===== src/rtl/ahb2_arbiter_rr.sv =====
// ahb2_arbiter_rr: AHB2 round-robin bus arbiter with burst guard and locked-transfer hold.
// Ports: hclk/hreset (sync active-high), hbusreq/hlock per-master requests, htrans/hburst/
// hready/hresp bus observation, hsplit split-resume pulses (only with AHB2_ARB_SPLIT_EN),
// hgrant registered one-hot grant, hmaster/hmaster_dp address/data-phase owner, hmastlock.
// Optional feature macro: AHB2_ARB_SPLIT_EN enables split masking.
module ahb2_arbiter_rr #(
    parameter int NUM_MST = 4,
    parameter int DEF_MST = 0,
    localparam int MW = (NUM_MST > 1) ? $clog2(NUM_MST) : 1
) (
    input  logic               hclk,
    input  logic               hreset,
    input  logic [NUM_MST-1:0] hbusreq,
    input  logic [NUM_MST-1:0] hlock,
    input  logic [1:0]         htrans,
    input  logic [2:0]         hburst,
    input  logic               hready,
    input  logic [1:0]         hresp,
`ifdef AHB2_ARB_SPLIT_EN
    input  logic [NUM_MST-1:0] hsplit,
`endif
    output logic [NUM_MST-1:0] hgrant,
    output logic [MW-1:0]      hmaster,
    output logic [MW-1:0]      hmaster_dp,
    output logic               hmastlock
);
    localparam logic [1:0] IDLE   = 2'b00;
    localparam logic [1:0] SEQ    = 2'b11;
    localparam logic [1:0] NONSEQ = 2'b10;
    localparam logic [1:0] SPLIT  = 2'b11;

    logic [NUM_MST-1:0] grant_q, grant_d, eligible;
    logic [MW-1:0]      master_q, master_d, dp_q, dp_d, gidx, next_idx, idx;
    logic               mastlock_q, mastlock_d, lock_hold, burst_guard, arb_ok, found;
    logic [4:0]         cnt_q, cnt_d, burst_len;
    int                 j;

`ifdef AHB2_ARB_SPLIT_EN
    logic [NUM_MST-1:0] split_q, split_d;

    always_comb begin
        split_d = split_q & ~hsplit;
        // set wins over a same-cycle resume of the same master
        if (hresp == SPLIT && !hready) split_d[hmaster_dp] = 1'b1;
    end

    always_ff @(posedge hclk) begin
        if (hreset) split_q <= '0;
        else        split_q <= split_d;
    end

    assign eligible = hbusreq & ~split_q;
`else
    assign eligible = hbusreq;
`endif

    always_comb begin
        gidx = '0;
        for (int i = 0; i < NUM_MST; i++) if (grant_q[i]) gidx = MW'(i);
    end

    // search starts after the current address-phase owner, owner itself last
    always_comb begin
        next_idx = MW'(DEF_MST);
        found    = 1'b0;
        j        = 0;
        idx      = '0;
        for (int i = 1; i <= NUM_MST; i++) begin
            j   = (int'(master_q) + i) % NUM_MST;
            idx = MW'(j);
            if (!found && eligible[idx]) begin
                next_idx = idx;
                found    = 1'b1;
            end
        end
    end

    // hburst[2:1]: 01 = 4-beat, 10 = 8-beat, 11 = 16-beat, 00 = SINGLE/INCR
    assign burst_len = (hburst[2:1] == 2'b01) ? 5'd3 :
                       (hburst[2:1] == 2'b10) ? 5'd7 :
                       (hburst[2:1] == 2'b11) ? 5'd15 : 5'd0;

    // guard keeps the grant until the edge that accepts the final beat
    assign burst_guard = (cnt_q > 5'd1) ||
                         (cnt_q == 5'd1 && htrans != SEQ) ||
                         (cnt_q == 5'd0 && htrans == NONSEQ && hburst[2:1] != 2'b00);
    assign lock_hold   = hlock[gidx] & hbusreq[gidx];
    assign arb_ok      = hready & ~lock_hold & ~burst_guard;

    always_comb begin
        cnt_d = cnt_q;
        // hresp[1] covers RETRY and SPLIT; the first response cycle has hready low
        if (!hready && hresp[1]) cnt_d = 5'd0;
        else if (hready) begin
            if (htrans == NONSEQ)                   cnt_d = burst_len;
            else if (htrans == SEQ && cnt_q != '0)  cnt_d = cnt_q - 5'd1;
            else if (htrans == IDLE)                cnt_d = 5'd0;
        end
    end

    always_comb begin
        grant_d = grant_q;
        if (arb_ok) begin
            grant_d           = '0;
            grant_d[next_idx] = 1'b1;
        end
        master_d   = hready ? gidx : master_q;
        mastlock_d = hready ? hlock[gidx] : mastlock_q;
        dp_d       = hready ? master_q : dp_q;
    end

    always_ff @(posedge hclk) begin
        if (hreset) begin
            grant_q             <= '0;
            grant_q[DEF_MST]    <= 1'b1;
            master_q            <= MW'(DEF_MST);
            dp_q                <= MW'(DEF_MST);
            mastlock_q          <= 1'b0;
            cnt_q               <= '0;
        end else begin
            grant_q    <= grant_d;
            master_q   <= master_d;
            dp_q       <= dp_d;
            mastlock_q <= mastlock_d;
            cnt_q      <= cnt_d;
        end
    end

    assign hgrant     = grant_q;
    assign hmaster    = master_q;
    assign hmaster_dp = dp_q;
    assign hmastlock  = mastlock_q;
endmodule


===== config.mk =====
export PLATFORM = ihp-sg13g2
export DESIGN_NAME = ahb2_arbiter_rr
export DESIGN_NICKNAME = d
export VERILOG_FILES = /design/src/rtl/ahb2_arbiter_rr.sv
export SDC_FILE = /design/constraint.sdc
export NUM_CORES = 1
export LEC_CHECK = 0
export BUFFER_PORTS_ARGS = -buffer_cell sg13g2_buf_2
export CORE_AREA = 20 20 83 86
export CTS_CLUSTER_DIAMETER = 150
export DETAILED_ROUTE_END_ITERATION = 7
export DIE_AREA = 0 0 103 106
export GPL_ROUTABILITY_DRIVEN = 0
export PLACE_DENSITY = 0.68
export SYNTH_ARGS = -nofsm -noshare
export SYNTH_HDL_FRONTEND = slang
export SYNTH_SLANG_ARGS = --single-unit

===== constraint.sdc =====
create_clock -name hclk -period 1.7 [get_ports hclk]
set_clock_uncertainty 0.15 [all_clocks]
set_input_delay 0.255 -clock hclk [delete_from_list [all_inputs] [get_ports hclk]]
set_output_delay 0.255 -clock hclk [all_outputs]
set_load 0.03 [all_outputs]

==> impl_metrics.env <==
export IMPL_synth_avg_cell_area_um2=14.26
export IMPL_overflow=0
export IMPL_synth_main_ff_cell="dfrbpq_1"
export IMPL_wl_per_cell_um=22.24
export IMPL_crit_required_ns=1.61
export IMPL_grt_max_degree=9
export IMPL_placementRows=16
export IMPL_power_density_nw_per_um2=341.4
export IMPL_cts_buffers=3
export IMPL_post_cts_resized=0
export IMPL_final_max_slew_viol_count=0
export IMPL_grt_first_pass_wirelength_um=5817
export IMPL_num_antenna_cells=0
export IMPL_core_area_um2=3774
export IMPL_synth_seq_cells=14
export IMPL_hold_slack_ns=0.1153
export IMPL_hp_class="input pin to register"
export IMPL_grt_pass1_vias=944
export IMPL_yosys_area_top_type_share_pct=39.75
export IMPL_io_pins=27
export IMPL_critPathBufInv=0
export IMPL_p_leak_nw=115.9
export IMPL_holdBufCountCts=0
export IMPL_use_metal2_pct=13.33
export IMPL_cts_sinks=14
export IMPL_clkTransAtPathRegs_ns=0.08
export IMPL_dr_total_vias=930
export IMPL_grt_use_total_pct=4.768
export IMPL_vias_per_cell=5.813
export IMPL_fmax_ghz=0.6965
export IMPL_final_antenna_net_count=0
export IMPL_period_share_pct=84.45
export IMPL_finalWorstPathRequiredPeriod_ns=1.436
export IMPL_cts_tree="built"
export IMPL_fill_cells=222
export IMPL_hold_violations=0
export IMPL_ys_types=28
export IMPL_cp_end_kind="register"
export IMPL_fin_total_pwr_mw=0.6969
export IMPL_slew_headroom_pct=80.31
export IMPL_synthCells=121
export IMPL_critPathArrivalTime_ns=1.35
export IMPL_drcViolationCount=0
export IMPL_clk_path_buf_depth=2
export IMPL_max_stage_delay_ns=0.42
export IMPL_status="complete, no violations"
export IMPL_yosys_area_top_type="dfrbpq_1"
export IMPL_path_cells="nand2b_1, nor2b_1, a221oi_1, or4_1, nand3_1"
export IMPL_n_tap_cell=0
export IMPL_regArea_um2=685.8
export IMPL_routed_wl_um=3559
export IMPL_setup_violations=0
export IMPL_fin_tns_setup_ns=0
export IMPL_drive_gt1_share_pct=20.00
export IMPL_multiInputGateArea_um2=945.3
export IMPL_critPathKind="register to register"
export IMPL_place_detailed_hpwl_um=2875
export IMPL_area_growth_syn_to_layout_pct=18.30
export IMPL_use_metal3_pct=6.748
export IMPL_start_util_pct=45.72
export IMPL_clk_latency_ns=0.18
export IMPL_nets=180
export IMPL_antenna_found_initial=0
export IMPL_crit_fanout=8
export IMPL_top_usage_layer="Metal2"
export IMPL_root_buffer="buf_2"
export IMPL_netlist_area_um2=1725
export IMPL_ctsHtreeMaxLevel=1
export IMPL_ys_top_cells_by_area="dfrbpq_1 (40%), a21oi_1 (7.9%), o21ai_1 (7.9%)"
export IMPL_critical_path_top_delay_family="simple AND/OR/NAND/NOR gates"
export IMPL_die_x_um=103
export IMPL_cap_violations=0
export IMPL_cts_setup_buffers=0
export IMPL_rsz0062_at_grt="false"
export IMPL_dieArea_um2=10920
export IMPL_cpMaxStageDelayCell="a221oi_1"
export IMPL_drv_fanout=0
export IMPL_dr_pass1_iters=4
export IMPL_port_buffers=24
export IMPL_tightestPinTransition_ns=0.4938
export IMPL_grt_use_metal4_pct=0
export IMPL_drt_initial_drc_count=97
export IMPL_peakVddDrop_mv=1.900
export IMPL_synth_warnings=1
export IMPL_yosysSeqAreaShare_pct=39.75
export IMPL_crit_path_start_kind="register"
export IMPL_die_y_um=106
==> registers in the layout, summed over array words and instances (netlist names) <==
signal and flops:
hgrant 4, hmaster 2, hmastlock 1, cnt_q 5, hmaster_dp 2
==> final timing paths <==
kind | cells after the start | slack [ns] | start | to
worst min-delay path | 2 | 0.12 | hreset | hgrant[3]$_SDFFE_PP0P_
worst max register to register | 5 | 0.26 | hgrant[1]$_SDFFE_PP0P_ | hgrant[0]$_SDFFE_PP1P_
worst min register to register | 2 | 0.17 | hmaster_dp[0]$_SDFFE_PP0P_ | hmaster_dp[0]$_SDFFE_PP0P_
worst max-delay path | 5 | 0.26 | hgrant[1]$_SDFFE_PP0P_ | hgrant[0]$_SDFFE_PP1P_
==> per-stage QoR <==
| stage | instances | worst slack, ns | util, % | instance area (um^2) |
|---|---|---|---|---|
| 5_1_grt | 160 | 0.1388 | 54.09 | 2041 |
| 4_1_cts | 160 | 0.2965 | 54.09 | 2041 |
| 2_1_floorplan | 134 | 0.4084 | - | 1820 |
| 3_3_place_gp | 157 | 0.2977 | 53.37 | 2014 |
| 3_5_place_dp | 157 | 0.2774 | 53.37 | 2014 |
| 6_report | 160 | 0.2643 | 54.09 | 2041 |
==> cell type report <==
class,instances,area share (%)
flip-flops and latches,14,33.60
inverters,9,2.400
clock buffers,3,1.333
repair buffers,26,11.38
multi-input cells,94,46.31
tie cells,14,4.978
==> kinds of logic after synthesis <==
family | count (synthesis) | share of synthesized area, %
AND/OR/NAND/NOR | 54 | 30.60
flip-flops | 14 | 39.75
buffers and inverters | 12 | 5.047
AO/OA/AOI/OAI | 38 | 22.08
multiplexers | 2 | 2.103
other | 1 | 0.4206
==> cells in the final DEF, fill, tap and decap left out, types with 7 or more instances in the layout <==
cell and count:
inv_1 9, tiehi 14, nand2b_1 7, buf_2 27
a21oi_1 15, nor2_1 8, nand2_1 8, o21ai_1 15
dfrbpq_1 14
==> Yosys cell counts (all sizes together) (3+ instances only) <==
cell type   n
nand2       8
nor2        8
or4         5
inv         9
nor2b       5
buf         3
dfrbpq     14
o21ai      15
nand2b      7
a21oi      18
nor3        6
and2        3
==> metal layers <==
| metal | share of wire [%] | vias up | wire [um] |
|---|---|---|---|
| Metal5 | 0 | - | 0 |
| Metal4 | 2.9 | 0 | 102 |
| Metal3 | 40 | 24 | 1418 |
| Metal2 | 57 | 399 | 2038 |
| Metal1 | - | 507 | - |
==> where the power goes <==
part	internal, mW	switching [mW]
Sequential	0.459	0.0126
Clock	0.0357	0.0669
Combinational	0.0509	0.0720
Total	0.545	0.152
Power figures use the tool's default switching activity.
